**src/rtl/df_sign_fir.sv**
```systemverilog
// -----------------------------------------------------------------------------
// df_opt_2comp
//   Optional two's-complement stage. It passes an unsigned 8-bit sample
//   through as a 9-bit signed value, or negates it when en is high.
//   Result range is -255..+255.
//   a  : unsigned 8-bit sample
//   en : 1 = negate
//   y  : 9-bit signed result
//
// df_sign_fir
//   Sequential FIR stage with coefficients restricted to +/-2^s or zero.
//   One sample is accepted in IDLE. ACCUM then walks the delay line one tap
//   per cycle through a single shared df_opt_2comp instance. The registered
//   sum is offered on a ready/valid output in OUTPUT.
//   clk, rst_n          : clock (rising edge), async active-low reset
//   in_data/in_valid    : unsigned sample input
//   in_ready            : high only in IDLE
//   coef_en/coef_neg    : per-tap enable and sign (1 = negative)
//   coef_shift          : per-tap left shift 0..3, tap k at [2k+1:2k]
//   out_data/out_valid  : signed filter result
//   out_ready           : consumer takes the result
// -----------------------------------------------------------------------------
module df_opt_2comp (
  input  logic [7:0] a,
  input  logic       en,
  output logic [8:0] y
);
  assign y = en ? -{1'b0, a} : {1'b0, a};
endmodule

module df_sign_fir #(
  parameter int NTAPS = 4,
  parameter int ACC_W = 16
) (
  input  logic                 clk,
  input  logic                 rst_n,
  input  logic [7:0]           in_data,
  input  logic                 in_valid,
  output logic                 in_ready,
  input  logic [NTAPS-1:0]     coef_en,
  input  logic [NTAPS-1:0]     coef_neg,
  input  logic [2*NTAPS-1:0]   coef_shift,
  output logic [ACC_W-1:0]     out_data,
  output logic                 out_valid,
  input  logic                 out_ready
);
  localparam int IDX_W = $clog2(NTAPS);
  localparam logic [IDX_W-1:0] LAST_IDX = IDX_W'(NTAPS - 1);

  typedef enum logic [1:0] {
    S_IDLE,
    S_ACCUM,
    S_OUTPUT
  } state_t;

  state_t state, state_nxt;

  logic [7:0]         taps [NTAPS];
  logic [NTAPS-1:0]   snap_en;
  logic [NTAPS-1:0]   snap_neg;
  logic [2*NTAPS-1:0] snap_shift;
  logic [IDX_W-1:0]   tap_idx;
  logic [ACC_W-1:0]   acc;

  logic               accept;
  logic               last_tap;
  logic [7:0]         cur_sample;
  logic               cur_en;
  logic               cur_neg;
  logic [1:0]         cur_shift;
  logic [8:0]         comp_out;
  logic [ACC_W-1:0]   term;
  logic [ACC_W-1:0]   acc_sum;

  assign in_ready = (state == S_IDLE);
  assign accept   = in_valid && in_ready;
  assign last_tap = (state == S_ACCUM) && (tap_idx == LAST_IDX);

  // Select the delay-line value and coefficient snapshot of the current tap.
  always_comb begin
    // NOTE: every output of a combinational block gets a default first, so no
    // path through the block leaves a value unassigned and infers a latch.
    cur_sample = '0;
    cur_en     = 1'b0;
    cur_neg    = 1'b0;
    cur_shift  = '0;
    for (int k = 0; k < NTAPS; k++) begin
      if (IDX_W'(k) == tap_idx) begin
        cur_sample = taps[k];
        cur_en     = snap_en[k];
        cur_neg    = snap_neg[k];
        cur_shift  = snap_shift[2*k +: 2];
      end
    end
  end

  df_opt_2comp u_2comp (
    .a  (cur_sample),
    .en (cur_neg),
    .y  (comp_out)
  );

  // Sign-extend the 9-bit term, then apply the power-of-two weight.
  always_comb begin
    term = '0;
    if (cur_en) begin
      term = {{(ACC_W-9){comp_out[8]}}, comp_out} << cur_shift;
    end
  end

  assign acc_sum = acc + term;

  always_ff @(posedge clk or negedge rst_n) begin
    // NOTE: sequential state uses non-blocking assignments so every register
    // samples pre-edge values, independent of statement order.
    if (!rst_n) begin
      state <= S_IDLE;
    end else begin
      state <= state_nxt;
    end
  end

  always_comb begin
    state_nxt = state;
    case (state)
      S_IDLE:   if (in_valid)  state_nxt = S_ACCUM;
      S_ACCUM:  if (last_tap)  state_nxt = S_OUTPUT;
      S_OUTPUT: if (out_ready) state_nxt = S_IDLE;
      default:                 state_nxt = S_IDLE;
    endcase
  end

  always_ff @(posedge clk or negedge rst_n) begin
    if (!rst_n) begin
      // NOTE: the delay line is reset explicitly because unfilled taps must
      // contribute zero; this keeps it as flops rather than a RAM.
      for (int k = 0; k < NTAPS; k++) begin
        taps[k] <= '0;
      end
      snap_en    <= '0;
      snap_neg   <= '0;
      snap_shift <= '0;
      tap_idx    <= '0;
      acc        <= '0;
      out_data   <= '0;
      out_valid  <= 1'b0;
    end else begin
      if (accept) begin
        taps[0] <= in_data;
        for (int k = 1; k < NTAPS; k++) begin
          taps[k] <= taps[k-1];
        end
        // The coefficients are frozen here so later input changes cannot
        // disturb a result in progress.
        snap_en    <= coef_en;
        snap_neg   <= coef_neg;
        snap_shift <= coef_shift;
        acc        <= '0;
        tap_idx    <= '0;
      end

      if (state == S_ACCUM) begin
        acc     <= acc_sum;
        tap_idx <= tap_idx + IDX_W'(1);
        if (last_tap) begin
          out_data  <= acc_sum;
          out_valid <= 1'b1;
        end
      end

      if (state == S_OUTPUT && out_ready) begin
        out_valid <= 1'b0;
      end
    end
  end
endmodule

```
**config.mk**
```make
export PLATFORM = ihp-sg13g2
export DESIGN_NAME = df_sign_fir
export DESIGN_NICKNAME = d
export VERILOG_FILES = /design/src/rtl/df_sign_fir.sv
export SDC_FILE = /design/constraint.sdc
export NUM_CORES = 1
export LEC_CHECK = 0
export BUFFER_PORTS_ARGS = -buffer_cell sg13g2_buf_2
export CAP_MARGIN = 20
export CORE_MARGIN = 35
export CORE_UTILIZATION = 45
export CTS_BUF_LIST = sg13g2_buf_8
export DETAILED_ROUTE_END_ITERATION = 6
export GPL_TIMING_DRIVEN = 0
export PLACE_DENSITY = 0.74
export SYNTH_ARGS = -nofsm -noshare
export SYNTH_HDL_FRONTEND = slang
export SYNTH_SLANG_ARGS = --single-unit
export TNS_END_PERCENT = 100
```
**constraint.sdc**
```tcl
create_clock -name clk -period 3.1 [get_ports clk]
set_input_delay 0.31 -clock clk [delete_from_list [all_inputs] [get_ports clk]]
set_output_delay 0.31 -clock clk [all_outputs]
set_load 0.02 [all_outputs]
```
**ihp-sg13g2_excerpts/config.mk**
```make
# Some lines of ihp-sg13g2/config.mk
# A value set with ?= is a default, which the design's own settings replace.
export DONT_USE_CELLS += \
sg13g2_lgcp_1 \
sg13g2_sighold \
sg13g2_slgcp_1 \
sg13g2_dfrbp_2
export IO_PLACER_V ?= Metal2
export IO_PLACER_H ?= Metal3
export CORE_MARGIN ?= 17.5
export PLACE_DENSITY ?= 0.65
export MIN_ROUTING_LAYER    ?= Metal2
export MAX_ROUTING_LAYER    ?= Metal5
```
**ihp-sg13g2_excerpts/tech.lef**
```lef
# Some lines of ihp-sg13g2/lef/sg13g2_tech.lef
LAYER Metal2
  TYPE ROUTING ;
  DIRECTION VERTICAL ;
  PITCH 0.48 ;
  WIDTH 0.20 ;
END Metal2
LAYER Metal3
  TYPE ROUTING ;
  DIRECTION HORIZONTAL ;
  PITCH 0.42 ;
  WIDTH 0.20 ;
END Metal3
LAYER Metal4
  TYPE ROUTING ;
  DIRECTION VERTICAL ;
  PITCH 0.48 ;
  WIDTH 0.20 ;
END Metal4
LAYER Metal5
  TYPE ROUTING ;
  DIRECTION HORIZONTAL ;
  PITCH 0.42 ;
  WIDTH 0.20 ;
END Metal5
# Some lines of ihp-sg13g2/lef/sg13g2_stdcell.lef
SITE CoreSite
  CLASS CORE ;
  SIZE 0.48 BY 3.78 ;
END CoreSite
```
**ihp-sg13g2_excerpts/setRC.tcl**
```tcl
# Some lines of ihp-sg13g2/setRC.tcl
# kohm/um and pF/um, for estimates until the routed wires are extracted.
set_layer_rc -layer Metal2 -resistance 2.53519E-03 -capacitance 1.69121E-04
set_layer_rc -layer Metal3 -resistance 1.54329E-03 -capacitance 1.82832E-04
set_layer_rc -layer Metal4 -resistance 6.31424E-04 -capacitance 1.66454E-04
set_layer_rc -layer Metal5 -resistance 6.84051E-04 -capacitance 8.57431E-05
set_wire_rc -signal -resistance 2.07259E-03 -capacitance 1.73072E-04
set_wire_rc -clock -resistance 2.48603E-03 -capacitance 1.44812E-04
```
**ihp-sg13g2_excerpts/cells.lib**
```liberty
/* Excerpt of the cell library that the flow read, with its values unchanged. Cells: for some kinds
   of gate, the type with the most total area after synthesis of run 1. Some cells of the worst
   setup path after layout of run 1 are included. Delay tables are given for some arcs of that path.
   Of an arc's conditions, only those that set its delay on the path are kept. The other tables are
   samples, cut to their first index points. Everything else is left out. */
/* ihp-sg13g2/lib/sg13g2_stdcell_typ_1p20V_25C.lib */
library (sg13g2_stdcell_typ_1p20V_25C) {
  delay_model : table_lookup;
  capacitive_load_unit (1,pf);
  leakage_power_unit : "1pW";
  time_unit : "1ns";
  voltage_unit : "1V";
  nom_temperature : 25;
  nom_voltage : 1.2;
  operating_conditions (sg13g2_stdcell_typ_1p20V_25C) {
    process : 1;
    temperature : 25;
    voltage : 1.2;
  }
  power_lut_template (POWER_7x7ds1) {
    variable_1 : input_transition_time;
    variable_2 : total_output_net_capacitance;
  }
  lu_table_template (TIMING_DELAY_7x7ds1) {
    variable_1 : input_net_transition;
    variable_2 : total_output_net_capacitance;
  }
  power_lut_template (passive_POWER_7x1ds1) {
    variable_1 : input_transition_time;
  }
  cell (sg13g2_a221oi_1) {
    area : 14.5152;
    pin (Y) {
      direction : "output";
      function : "!((A1*A2)+(B1*B2)+C1)";
      timing () {
        related_pin : "C1";
        timing_sense : negative_unate;
        timing_type : combinational;
        when : "(!A1 * !A2 * B1 * !B2)";
        cell_rise (TIMING_DELAY_7x7ds1) {
          index_1 ("0.0186, 0.0966, 0.174, 0.3294, 0.6408, 1.263, 2.5074");
          index_2 ("0.001, 0.0234, 0.039, 0.0648, 0.108, 0.18, 0.3");
          values ( \
            "0.0608354, 0.227885, 0.341697, 0.529318, 0.843513, 1.36626, 2.23792", \
            "0.0892334, 0.26018, 0.37449, 0.563122, 0.87719, 1.40026, 2.27207", \
            "0.109292, 0.292247, 0.406441, 0.594483, 0.909389, 1.43285, 2.30499", \
            "0.137198, 0.353747, 0.473468, 0.66322, 0.977477, 1.50082, 2.3732", \
            "0.175883, 0.451569, 0.591102, 0.796462, 1.11776, 1.64131, 2.51338", \
            "0.228116, 0.588272, 0.763505, 1.01112, 1.37087, 1.91693, 2.78838", \
            "0.29925, 0.771963, 1.00366, 1.3207, 1.76815, 2.39893, 3.33436" \
          );
        }
      }
    }
    pin (A1) {
      direction : "input";
      capacitance : 0.00296655;
    }
    pin (A2) {
      direction : "input";
      capacitance : 0.00300247;
    }
    pin (B1) {
      direction : "input";
      capacitance : 0.00292453;
    }
    pin (B2) {
      direction : "input";
      capacitance : 0.00302059;
    }
    pin (C1) {
      direction : "input";
      capacitance : 0.0028559;
    }
  }
  cell (sg13g2_dfrbpq_1) {
    area : 48.9888;
    cell_leakage_power : 510.516;
    pin (Q) {
      direction : "output";
      function : "IQ";
    }
    pin (CLK) {
      direction : "input";
      capacitance : 0.00276968;
      internal_power () {
        rise_power (passive_POWER_7x1ds1) {
          index_1 ("0.0186, 0.0966");
          values ( \
            "0.0110468, 0.0106605" \
          );
        }
      }
    }
    pin (D) {
      direction : "input";
      capacitance : 0.00141962;
    }
    pin (RESET_B) {
      direction : "input";
      capacitance : 0.00508666;
    }
    ff (IQ,IQN) {
      clear : "RESET_B'";
      clocked_on : "CLK";
      next_state : "D";
    }
  }
  cell (sg13g2_mux2_1) {
    area : 18.144;
    cell_leakage_power : 246.339;
    pin (X) {
      direction : "output";
      function : "(!S*A0)+(S*A1)";
      internal_power () {
        related_pin : "S";
        rise_power (POWER_7x7ds1) {
          index_1 ("0.0186, 0.0966, 0.174");
          index_2 ("0.001, 0.0234");
          values ( \
            "0.00907677, 0.00945737", \
            "0.00898543, 0.00934673", \
            "0.00895423, 0.00924473" \
          );
        }
      }
    }
    pin (A0) {
      direction : "input";
      capacitance : 0.00278055;
    }
    pin (A1) {
      direction : "input";
      capacitance : 0.00288461;
    }
    pin (S) {
      direction : "input";
      capacitance : 0.00505031;
    }
  }
  cell (sg13g2_nor3_1) {
    area : 9.072;
    pin (Y) {
      direction : "output";
      function : "!(A+B+C)";
      timing () {
        related_pin : "C";
        timing_sense : negative_unate;
        timing_type : combinational;
        cell_rise (TIMING_DELAY_7x7ds1) {
          index_1 ("0.0186, 0.0966, 0.174, 0.3294, 0.6408, 1.263, 2.5074");
          index_2 ("0.001, 0.0234, 0.039, 0.0648, 0.108, 0.18, 0.3");
          values ( \
            "0.05497, 0.255903, 0.392517, 0.618077, 0.995398, 1.62475, 2.67217", \
            "0.079928, 0.28532, 0.42247, 0.648649, 1.02742, 1.6559, 2.70405", \
            "0.0963977, 0.315647, 0.452484, 0.678887, 1.0568, 1.68655, 2.73439", \
            "0.11943, 0.375461, 0.516709, 0.74326, 1.12112, 1.75048, 2.79877", \
            "0.152682, 0.473243, 0.633798, 0.873176, 1.25466, 1.88333, 2.93113", \
            "0.200094, 0.611651, 0.809913, 1.09075, 1.50509, 2.14683, 3.19143", \
            "0.268871, 0.802406, 1.05985, 1.41127, 1.91209, 2.6306, 3.7215" \
          );
        }
      }
    }
    pin (A) {
      direction : "input";
      capacitance : 0.00301098;
    }
    pin (B) {
      direction : "input";
      capacitance : 0.00302226;
    }
    pin (C) {
      direction : "input";
      capacitance : 0.00289876;
    }
  }
  cell (sg13g2_o21ai_1) {
    area : 9.072;
    cell_leakage_power : 126.64;
    pin (Y) {
      direction : "output";
      function : "!((A1+A2)*B1)";
    }
    pin (A1) {
      direction : "input";
      capacitance : 0.00337155;
    }
    pin (A2) {
      direction : "input";
      capacitance : 0.0033406;
    }
    pin (B1) {
      direction : "input";
      capacitance : 0.00320963;
    }
  }
}
```
# The excerpt's cells in the synthesized netlist of run 1
[synth_cells_by_type]
columns = ["lib_cell", "count", "total_area_um2"]
rows = [
  ["dfrbpq_1", 85, 4164.0],
  ["mux2_1", 54, 979.8],
  ["o21ai_1", 57, 517.1],
  ["a221oi_1", 13, 188.7],
  ["nor3_1", 16, 145.2],
  ["types not in the excerpt (29)", 346, 3657.5],
  ["all cells", 571, 9652.3],
]

# Cell delays on the worst setup path of the routed design of run 1
# Extracted parasitics: loads include the wires, and delays are computed at the effective capacitance, not at the whole load.
[layout_path_start]
kind = "flip-flop to flip-flop"
launch_clk_at_ns = 0.2303
[layout_arcs]
columns = ["lib_cell", "arc", "edge_in_out", "wire_delay_in_ns", "input_transition_ns", "fanout", "load_cap_pF", "cell_delay_ns"]
rows = [
  ["dfrbpq_2", "CLK->Q", "rise->rise", 0.0000, 0.0357, 1, 0.0186, 0.2031],
  ["buf_16", "A->X", "rise->rise", 0.0002, 0.0502, 2, 0.0200, 0.0750],
  ["buf_8", "A->X", "rise->rise", 0.0002, 0.0204, 8, 0.0943, 0.0913],
  ["buf_4", "A->X", "rise->rise", 0.0004, 0.0586, 3, 0.0186, 0.1066],
  ["buf_4", "A->X", "rise->rise", 0.0002, 0.0363, 8, 0.0562, 0.1251],
  ["mux4_1", "S0->X", "rise->fall", 0.0005, 0.0707, 5, 0.0252, 0.3066],
  ["buf_1", "A->X", "fall->fall", 0.0004, 0.1035, 2, 0.0084, 0.1060],
  ["nor2b_1", "B_N->Y", "fall->fall", 0.0001, 0.0370, 3, 0.0145, 0.0995],
  ["nor3_1", "C->Y", "fall->rise", 0.0001, 0.0583, 2, 0.0140, 0.1858],
  ["or3_1", "C->X", "rise->rise", 0.0001, 0.2073, 3, 0.0150, 0.1654],
  ["a221oi_1", "B1->Y", "rise->fall", 0.0002, 0.0725, 2, 0.0087, 0.1027],
  ["or4_1", "A->X", "fall->fall", 0.0001, 0.1104, 3, 0.0145, 0.2682],
  ["a221oi_1", "C1->Y", "fall->rise", 0.0002, 0.0793, 2, 0.0101, 0.1519],
  ["or3_1", "B->X", "rise->rise", 0.0002, 0.1890, 1, 0.0098, 0.1572],
  ["buf_8", "A->X", "rise->rise", 0.0001, 0.0529, 7, 0.0332, 0.0850],
  ["a21oi_2", "A1->Y", "rise->fall", 0.0004, 0.0305, 2, 0.0119, 0.0640],
  ["buf_4", "A->X", "fall->fall", 0.0001, 0.0620, 8, 0.0423, 0.1118],
  ["a221oi_1", "B1->Y", "fall->rise", 0.0004, 0.0465, 1, 0.0044, 0.1358],
  ["buf_2", "A->X", "rise->rise", 0.0000, 0.1244, 3, 0.0146, 0.1234],
  ["a21oi_1", "A2->Y", "rise->fall", 0.0001, 0.0436, 1, 0.0039, 0.0656],
  ["o21ai_1", "A1->Y", "fall->rise", 0.0000, 0.0713, 1, 0.0036, 0.1045],
]
[layout_capture]
arrival_ns = 3.0688
required_ns = 3.1964
path_slack_ns = 0.1276

==> flow_summary.toml, run 1 <==
[sta]
hold_viol_final = 0
drv_slew = 0
maxSlewHeadroom_pct = 88.17
hold_slack_ns = 0.2227
fin_skew_ns = 0.007583
drv_fanout = 1
tightestPinTransition_ns = 0.2967
setup_tns_ns = 0
setup_viol = 0
period_needed_ns = 2.972
period_share_pct = 95.88
fmax_ghz = 0.3364
fin_ws_ns = 0.1277

[global_route]
grt_use_total_pct = 5.452
overflow = 0
grt_start_max_net_pins = 17
antenna_found_initial = 0
grt_pass1_vias = 4682
grt_pass1_wl_um = 30520

[placed_design]
port_buffers = 45
dp_hpwl_um = 15090
place_ws_ns = -0.5380
gp_congestion = 0.5034

[final_layout]
ff_latch_area_um2 = 4166
utilization_pct = 52.94
nets = 735
multi_input_area_um2 = 4970
antenna_cells = 0
num-fill-cells = 1149
area_growth_pct = 15.34
drive_above_1_share_pct = 13.13

[outcome]
violations = "fanout limit"
outcome = "finished with violations"

[synth]
synth.avg_cell_area_um2 = 16.90
syn-num-nets = 599
ys_types = 34
yosys_warnings = 1
synthesis.area_um2 = 9653
synth-seq-area-share_pct = 43.14
yosys_register_bits = 85
syn-instance-count = 571

[clocking]
htree_levels = 4
cts_inserted_buffers = 17
cts_buffer_depth = 2
clk_pin_slew_ns = 0.04
holdBufCountCts = 0
cts_tree = "done"
clock_latency_ns = 0.23
cts.sinks = 85
root_buffer = "buf_8"

[floorplan]
pin_count = 46
die_h_um = 216.5
core_area_um2 = 21030
die_width_um = 216.5
rows = 38
initial_utilization_pct = 45.90
die_area_um2 = 46850
taps = 0

[critical_path]
end_kind = "flop"
required_ns = 3.20
start_kind = "flop"
crit_fanout = 8
critPathArrivalTime_ns = 3.07
reg2reg_setup_slack_ns = 0.13
path_class = "reg2reg"

[hold_path]
min_path_type = "in2reg"

[job]
maxCapViolCount = 0

[routing]
drc = 0
drt_first_pass_iters = 5
antenna_left = 0
wl_per_cell_um = 27.72
avgViaCountPerCell = 6.705
drtIter0Drc = 289
via_count = 4801
drt-total-wl_um = 19850
## through the flow
step	cell area, um^2	std cells
6_report	11130	716
2_1_floorplan	9653	571
4_1_cts	10900	691
5_1_grt	11130	716
3_5_place_dp	10370	659
3_3_place_gp	10060	616
## per-layer routing
metal	wire length (um)	GRT usage (%)	share of wire (%)	vias to the layer above
Metal4	1102	0.08174	5.6	4
Metal1	-	-	-	2399
Metal3	9017	8.975	45	184
Metal2	9720	13.18	49	2214
Metal5	9	0	0.045	-
## cell families after synthesis
group | count (synthesis) | synth area share (%)
simple gates | 205 | 19.61
mux | 66 | 14.89
buf+inv | 68 | 5.639
compound gates | 124 | 13.27
xor+xnor | 23 | 3.459
flops | 85 | 43.14
## registers in the layout, indices dropped and copies added (netlist names)
name / flops
out_data: 16
tap_idx: 2
acc: 16
snap_en: 4
snap_neg: 4
state: 2
out_valid: 1
snap_shift: 8
taps: 32
## layout by cell type, fill, tap and decap left out, types with 2 or more instances in the layout
cell type  Yosys  routed
xor2_1         5       5
nor4_1         7       6
nor4_2         1       2
nor3_1        16      14
inv_1         21      32
or4_1          3       3
xnor2_1       18      18
nand2b_1      12      12
dfrbpq_1      85      84
buf_4          4       8
a21o_1        16      16
buf_8          1      19
nor3_2         2       4
and3_1         4       4
mux2_1        54      54
o21ai_1       57      57
a22oi_1        9       9
a21oi_2        2       2
or3_1          9       9
nor2b_1       11      11
mux4_1        12      12
nor2_1        29      29
a21oi_1       27      27
or2_1          6       6
and4_1         4       4
buf_2          3      57
nand2_1       45      45
buf_1         38      96
nand3b_1       7       7
a221oi_1      13      13
and2_1        16      16
nand3_1       24      24
nand4_1        9       9
## critical path, cell delays in order (launching register included)
cell	delay [ns]
dfrbpq_2	0.20
buf_16	0.07
buf_8	0.09
buf_4	0.11
buf_4	0.13
mux4_1	0.31
buf_1	0.11
nor2b_1	0.10
nor3_1	0.19
or3_1	0.17
a221oi_1	0.10
or4_1	0.27
a221oi_1	0.15
or3_1	0.16
buf_8	0.09
a21oi_2	0.06
buf_4	0.11
a221oi_1	0.14
buf_2	0.12
a21oi_1	0.07
o21ai_1	0.10
## synth_stat cells
library cell	count	area share, %
a21o_1	16	2.1
or3_1	9	1.2
a221oi_1	13	2.0
nor3_1	16	1.5
o21ai_1	57	5.4
nor2b_1	11	1.0
and4_1	4	0.60
nand2_1	45	3.4
nor2_1	29	2.2
nand2b_1	12	1.1
a22oi_1	9	1.0
buf_2	3	0.28
dfrbpq_1	85	43
mux4_1	12	4.7
nor4_2	1	0.23
a21oi_1	27	2.5
buf_1	38	2.9
and2_1	16	1.5
a21oi_2	2	0.30
buf_4	4	0.60
or2_1	6	0.56
or4_1	3	0.45
and3_1	4	0.53
xor2_1	5	0.75
nand3b_1	7	0.92
nor4_1	7	0.79
mux2_1	54	10
nor3_2	2	0.34
buf_16	1	0.47
inv_1	21	1.2
nand4_1	9	1.0
xnor2_1	18	2.7
buf_8	1	0.24
nand3_1	24	2.3
## path summary, 6_finish.rpt
check,start,to,cells after the start
worst max-delay path,tap_idx[0],acc[13],20
worst min-delay path,out_ready,out_valid,2
worst max register to register,tap_idx[0],acc[13],20
worst min register to register,out_data[4],out_data[4],2
max in group asynchronous,rst_n,taps[21],5
min in group asynchronous,rst_n,tap_idx[0],3
## final cells by class
class / instances / share of cell area [%]
clock buffer: 17 / 3.602
inverter: 21 / 1.027
sequential: 85 / 37.42
multi-input combinational: 418 / 44.64
buffer: 47 / 3.862
clock inverter: 11 / 0.5378
timing repair buffer: 117 / 8.915
## repair_timing
action,4_1_cts,5_1_grt
endpoints found under the setup margin,18,18
setup buffers,4,25
pin swaps,3,11
gates resized for setup,7,12
Power of run 1 is not shown: default switching activity piles up to over one toggle a cycle in this logic, so the estimate is an artifact.
==> inputs of run 2 (changes only) <==
--- a/config.mk
+++ b/config.mk
@@ -7,12 +7,13 @@
 export LEC_CHECK = 0
 export BUFFER_PORTS_ARGS = -buffer_cell sg13g2_buf_2
 export CAP_MARGIN = 20
-export CORE_MARGIN = 35
+export CORE_MARGIN = 30
 export CORE_UTILIZATION = 45
-export CTS_BUF_LIST = sg13g2_buf_8
+export CTS_BUF_LIST = sg13g2_buf_4 sg13g2_buf_8
 export DETAILED_ROUTE_END_ITERATION = 6
 export GPL_TIMING_DRIVEN = 0
 export PLACE_DENSITY = 0.74
+export SKIP_LAST_GASP = 1
 export SYNTH_ARGS = -nofsm -noshare
 export SYNTH_HDL_FRONTEND = slang
 export SYNTH_SLANG_ARGS = --single-unit
==> run 2 against run 1 <==
Against the previous run:
- the flow still finishes with violations (fanout limit)
- non-clock buffer count shrank 7
- worst setup slack gained 0.031 ns
- die area shrank 9.0%
==> flow_summary.toml, run 2 (synthesized netlist as in run 1, its figures left out) <==
[placed_design]
place_area_um2 = 10370
gp_congestion = 0.5056
dp_hpwl_um = 14980
port_buffers = 45
place_ws_ns = -0.5337

[critical_path]
rr_endpoint = "out_data[12]"
crit_fanout = 8
critPathArrivalTime_ns = 3.04
reg2reg_setup_slack_ns = 0.16
crit_path_top_delay_cell = "dfrbpq_2"
timing.rr.start = "tap_idx[0]"
path_common_cell = "buf_4"
worst-path-buf-inv = 10
path_delay_family = "buffers and inverters"
path_class = "reg2reg"
worstPathCellList = "buf_16 > buf_8 > buf_4 > buf_4 > mux4_1 > buf_1 > buf_4 > or2_1 > o21ai_1 > or3_1 > a221oi_1 > buf_2 > or4_1 > a221oi_1 > or3_1 > buf_8 > a21oi_2 > buf_4 > a221oi_1 > buf_2 > xnor2_1 > o21ai_1"
cpPeakStageDelay_ns = 0.20
end_kind = "flop"
ff2ff_path_depth = 22
start_kind = "flop"
required_ns = 3.20

[sta]
hold_viol_final = 0
fmax_ghz = 0.3400
fin_skew_ns = 0.009895
period_share_pct = 94.88
period_needed_ns = 2.941
tightestPinTransition_ns = 0.3034
maxSlewHeadroom_pct = 87.90
drv_fanout = 1
drv_slew = 0
fin_ws_ns = 0.1587
setup_viol = 0

[final_layout]
antenna_cells = 0
area_growth_pct = 14.94
nets = 728
utilization_pct = 52.93
mostFrequentLayoutCells = "buf_1 (91), dfrbpq_1 (84), o21ai_1 (57)"
final_area_um2 = 11100
final_common_cell = "buf_1"
drive_above_1_share_pct = 13.26
largest_register = "taps"
largest_reg_flops = 32
reg.largest.list = "taps (32), acc (16), out_data (16)"

[hold_path]
hold_path_end = "out_valid"
holdPathStages = 2
holdCritStartpoint = "out_ready"
min_path_type = "in2reg"

[outcome]
violations = "fanout limit"
outcome = "finished with violations"

[global_route]
grt_start_max_net_pins = 17
grt_use_total_pct = 6.052
antenna_found_initial = 0
overflow = 0
grt_pass1_vias = 4677
grt_pass1_wl_um = 30250

[floorplan]
core_area_um2 = 20960
rows = 38
die_h_um = 206.5
pin_count = 46
initial_utilization_pct = 46.05
taps = 0
die_width_um = 206.5
die_area_um2 = 42630

[routing]
drtIter0Drc = 306
wl_per_cell_um = 27.29
drt_first_pass_iters = 5
via_count = 4747
drt-total-wl_um = 19350
antenna_left = 0
avgViaCountPerCell = 6.695
drc = 0

[clocking]
htree_levels = 4
clk_pin_slew_ns = 0.04
cts_inserted_buffers = 17
cts_tree = "done"
clock_latency_ns = 0.23
root_buffer = "buf_8"
cts.sinks = 85
cts_buffer_depth = 2

[job]
maxCapViolCount = 0
-- run 2: how the worst max path moves through the flow --
| stage | slack, ns | depth (start not counted) | start | to |
|---|---|---|---|---|
| 2_1_floorplan | 0.57 | 15 | tap_idx[0] | out_data[12] |
| 3_3_place_gp | 0.19 | 14 | tap_idx[0] | out_data[12] |
| 3_5_place_dp | -0.53 | 18 | tap_idx[0] | out_data[13] |
| 4_1_cts | 0.02 | 19 | tap_idx[0] | out_data[12] |
| 5_1_grt | -0.006 | 19 | tap_idx[0] | acc[12] |
| 6_report | 0.16 | 22 | tap_idx[0] | out_data[12] |
-- run 2: timing repair --
item / 4_1_cts / 5_1_grt
hold buffers: 0 / 0
setup endpoints to repair: 18 / 18
gates resized for setup: 8 / 14
pin swaps: 3 / 14
setup buffers: 4 / 18
-- run 2: per-stage QoR --
step / cells / hold slack (ns) / setup TNS [ns]
CTS: 691 / 0.2144 / 0
finish: 709 / 0.2217 / 0
detailed placement: 659 / 0.2755 / -5.203
global placement: 616 / 0.2708 / 0
global route: 709 / 0.2144 / -0.005724
floorplan: 571 / 0.2974 / 0
-- run 2: routing by layer --
layer	vias up	wire, um	track usage [%]
Metal1	2390	-	-
Metal2	2181	10040	15.20
Metal3	172	8486	9.599
Metal4	4	807	0
Metal5	-	11	0
-- run 2: final cells by class --
type	instances	area, um^2
repair buffers	110	938.0
inverters	21	114.3
plain buffers	47	435.5
clock buffers	17	401.0
flip-flops and latches	85	4166
clock inverters	11	59.88
fillers	1168	9865
multi-input cells	418	4981
Power of run 2 is left out for the same reason.
==> inputs of run 3 (changes only) <==
--- a/config.mk
+++ b/config.mk
@@ -6,7 +6,7 @@
 export NUM_CORES = 1
 export LEC_CHECK = 0
 export BUFFER_PORTS_ARGS = -buffer_cell sg13g2_buf_2
-export CAP_MARGIN = 20
+export CORE_ASPECT_RATIO = 1.1
 export CORE_MARGIN = 30
 export CORE_UTILIZATION = 45
 export CTS_BUF_LIST = sg13g2_buf_4 sg13g2_buf_8
==> run 3 against run 2 <==
Against the previous run:
- global-route usage about the same
- fmax up 1.2%
- non-clock buffer count down 6
- design area down 0.21%
- worst hold slack better by 0.00057 ns
- via count down 0.29%
- the flow still finishes with violations (fanout limit)
- cell count down 0.85%
==> flow_summary.toml, run 3 (synthesized netlist as in run 1, its figures left out) <==
[sta]
period_share_pct = 93.72
fmax_ghz = 0.3442
hold_viol_final = 0
fin_skew_ns = 0.005226
setup_viol = 0
maxSlewHeadroom_pct = 87.39
drv_fanout = 1
period_needed_ns = 2.905
tightestPinTransition_ns = 0.3161
drv_slew = 0

[final_layout]
utilization_pct = 52.60
mostFrequentLayoutCells = "buf_1 (84), dfrbpq_1 (84), o21ai_1 (57)"
drive_above_1_share_pct = 13.66
num-fill-cells = 1174
largest_reg_flops = 32
largest_register = "taps"
reg.largest.list = "taps (32), acc (16), out_data (16)"
area_growth_pct = 14.70
nets = 722
antenna_cells = 0

[floorplan]
core_area_um2 = 21050
die_width_um = 199.6
pin_count = 46
die_h_um = 213.6
die_area_um2 = 42650
initial_utilization_pct = 45.86
rows = 40
taps = 0

[routing]
drt-total-wl_um = 19360
wl_per_cell_um = 27.53
drc = 0
drtIter0Drc = 349
via_count = 4733
drt_first_pass_iters = 4
avgViaCountPerCell = 6.733
antenna_left = 0

[clocking]
cts_inserted_buffers = 17
clk_pin_slew_ns = 0.03
holdBufCountCts = 0
htree_levels = 4
cts_buffer_depth = 2
root_buffer = "buf_8"
cts.sinks = 85
clock_latency_ns = 0.23
cts_tree = "done"

[critical_path]
timing.rr.start = "tap_idx[0]"
reg2reg_setup_slack_ns = 0.19
critPathArrivalTime_ns = 3.01
worstPathCellList = "buf_16 > buf_8 > buf_4 > buf_4 > mux4_1 > buf_1 > buf_4 > or2_1 > o21ai_1 > buf_1 > a21oi_1 > a21o_1 > o21ai_1 > nand4_1 > or3_1 > buf_8 > a21oi_2 > buf_4 > nand2_1 > and4_1 > or4_1"
start_kind = "flop"
end_kind = "flop"
path_depth = 21
ff2ff_path_depth = 21
crit_fanout = 8
path_delay_family = "buffers and inverters"
cpPeakStageDelay_ns = 0.20
path_class = "reg2reg"
rr_endpoint = "out_data[15]"
required_ns = 3.21
path_common_cell = "buf_4"
crit_path_top_delay_cell = "dfrbpq_2"
worst-path-buf-inv = 9

[outcome]
violations = "fanout limit"
outcome = "finished with violations"

[hold_path]
holdPathStages = 2
holdCritStartpoint = "out_ready"
hold_path_end = "out_valid"
min_path_type = "in2reg"

[global_route]
grt_use_total_pct = 6.061
grt_pass1_vias = 4750
grt_start_max_net_pins = 17
grt_pass1_wl_um = 30380
overflow = 0
antenna_found_initial = 0

[placed_design]
dp_hpwl_um = 15050
gp_congestion = 0.5028
port_buffers = 45

[job]
maxCapViolCount = 0
[run 3: routing by layer]
layer	track usage [%]	wire, um	share of wire, %
Metal2	14.75	10110	52
Metal5	0	0	0
Metal3	9.772	8480	44
Metal4	0.2597	769	4.0
[run 3: what timing repair did]
action	in CTS	in global routing
pin swaps	4	15
setup endpoints to repair	18	18
resized for setup	8	17
setup buffers	3	12
[run 3: final cells by class]
cell class / count / area, um^2 / area share [%]
timing repair buffer: 104 / 916.3 / 8.276
buffer: 47 / 435.5 / 3.933
inverter: 21 / 114.3 / 1.032
clock buffer: 17 / 401.0 / 3.622
multi-input combinational: 418 / 4979 / 44.97
clock inverter: 11 / 59.88 / 0.5408
sequential: 85 / 4166 / 37.63
[run 3: worst max path at each step]
stage,start,endpoint,slack [ns]
after CTS,tap_idx[1],out_data[15],0.02
after global placement,tap_idx[1],out_data[12],0.17
after detailed placement,tap_idx[0],acc[13],-0.57
final,tap_idx[0],out_data[15],0.19
after global routing,tap_idx[0],acc[13],-0.02
after floorplan,tap_idx[0],out_data[12],0.57
[run 3: per-stage QoR]
step / area (um^2) / std cells / TNS [ns] / hold WS, ns / setup slack (ns)
2_1_floorplan: 9653 / 571 / 0 / 0.2974 / 0.5722
3_3_place_gp: 10060 / 616 / 0 / 0.2734 / 0.1736
3_5_place_dp: 10380 / 660 / -5.727 / 0.2764 / -0.5667
4_1_cts: 10900 / 691 / 0 / 0.2148 / 0.01931
5_1_grt: 11070 / 703 / -0.01967 / 0.2193 / -0.01967
6_report: 11070 / 703 / 0 / 0.2223 / 0.1947
Power of run 3 is left out for the same reason.
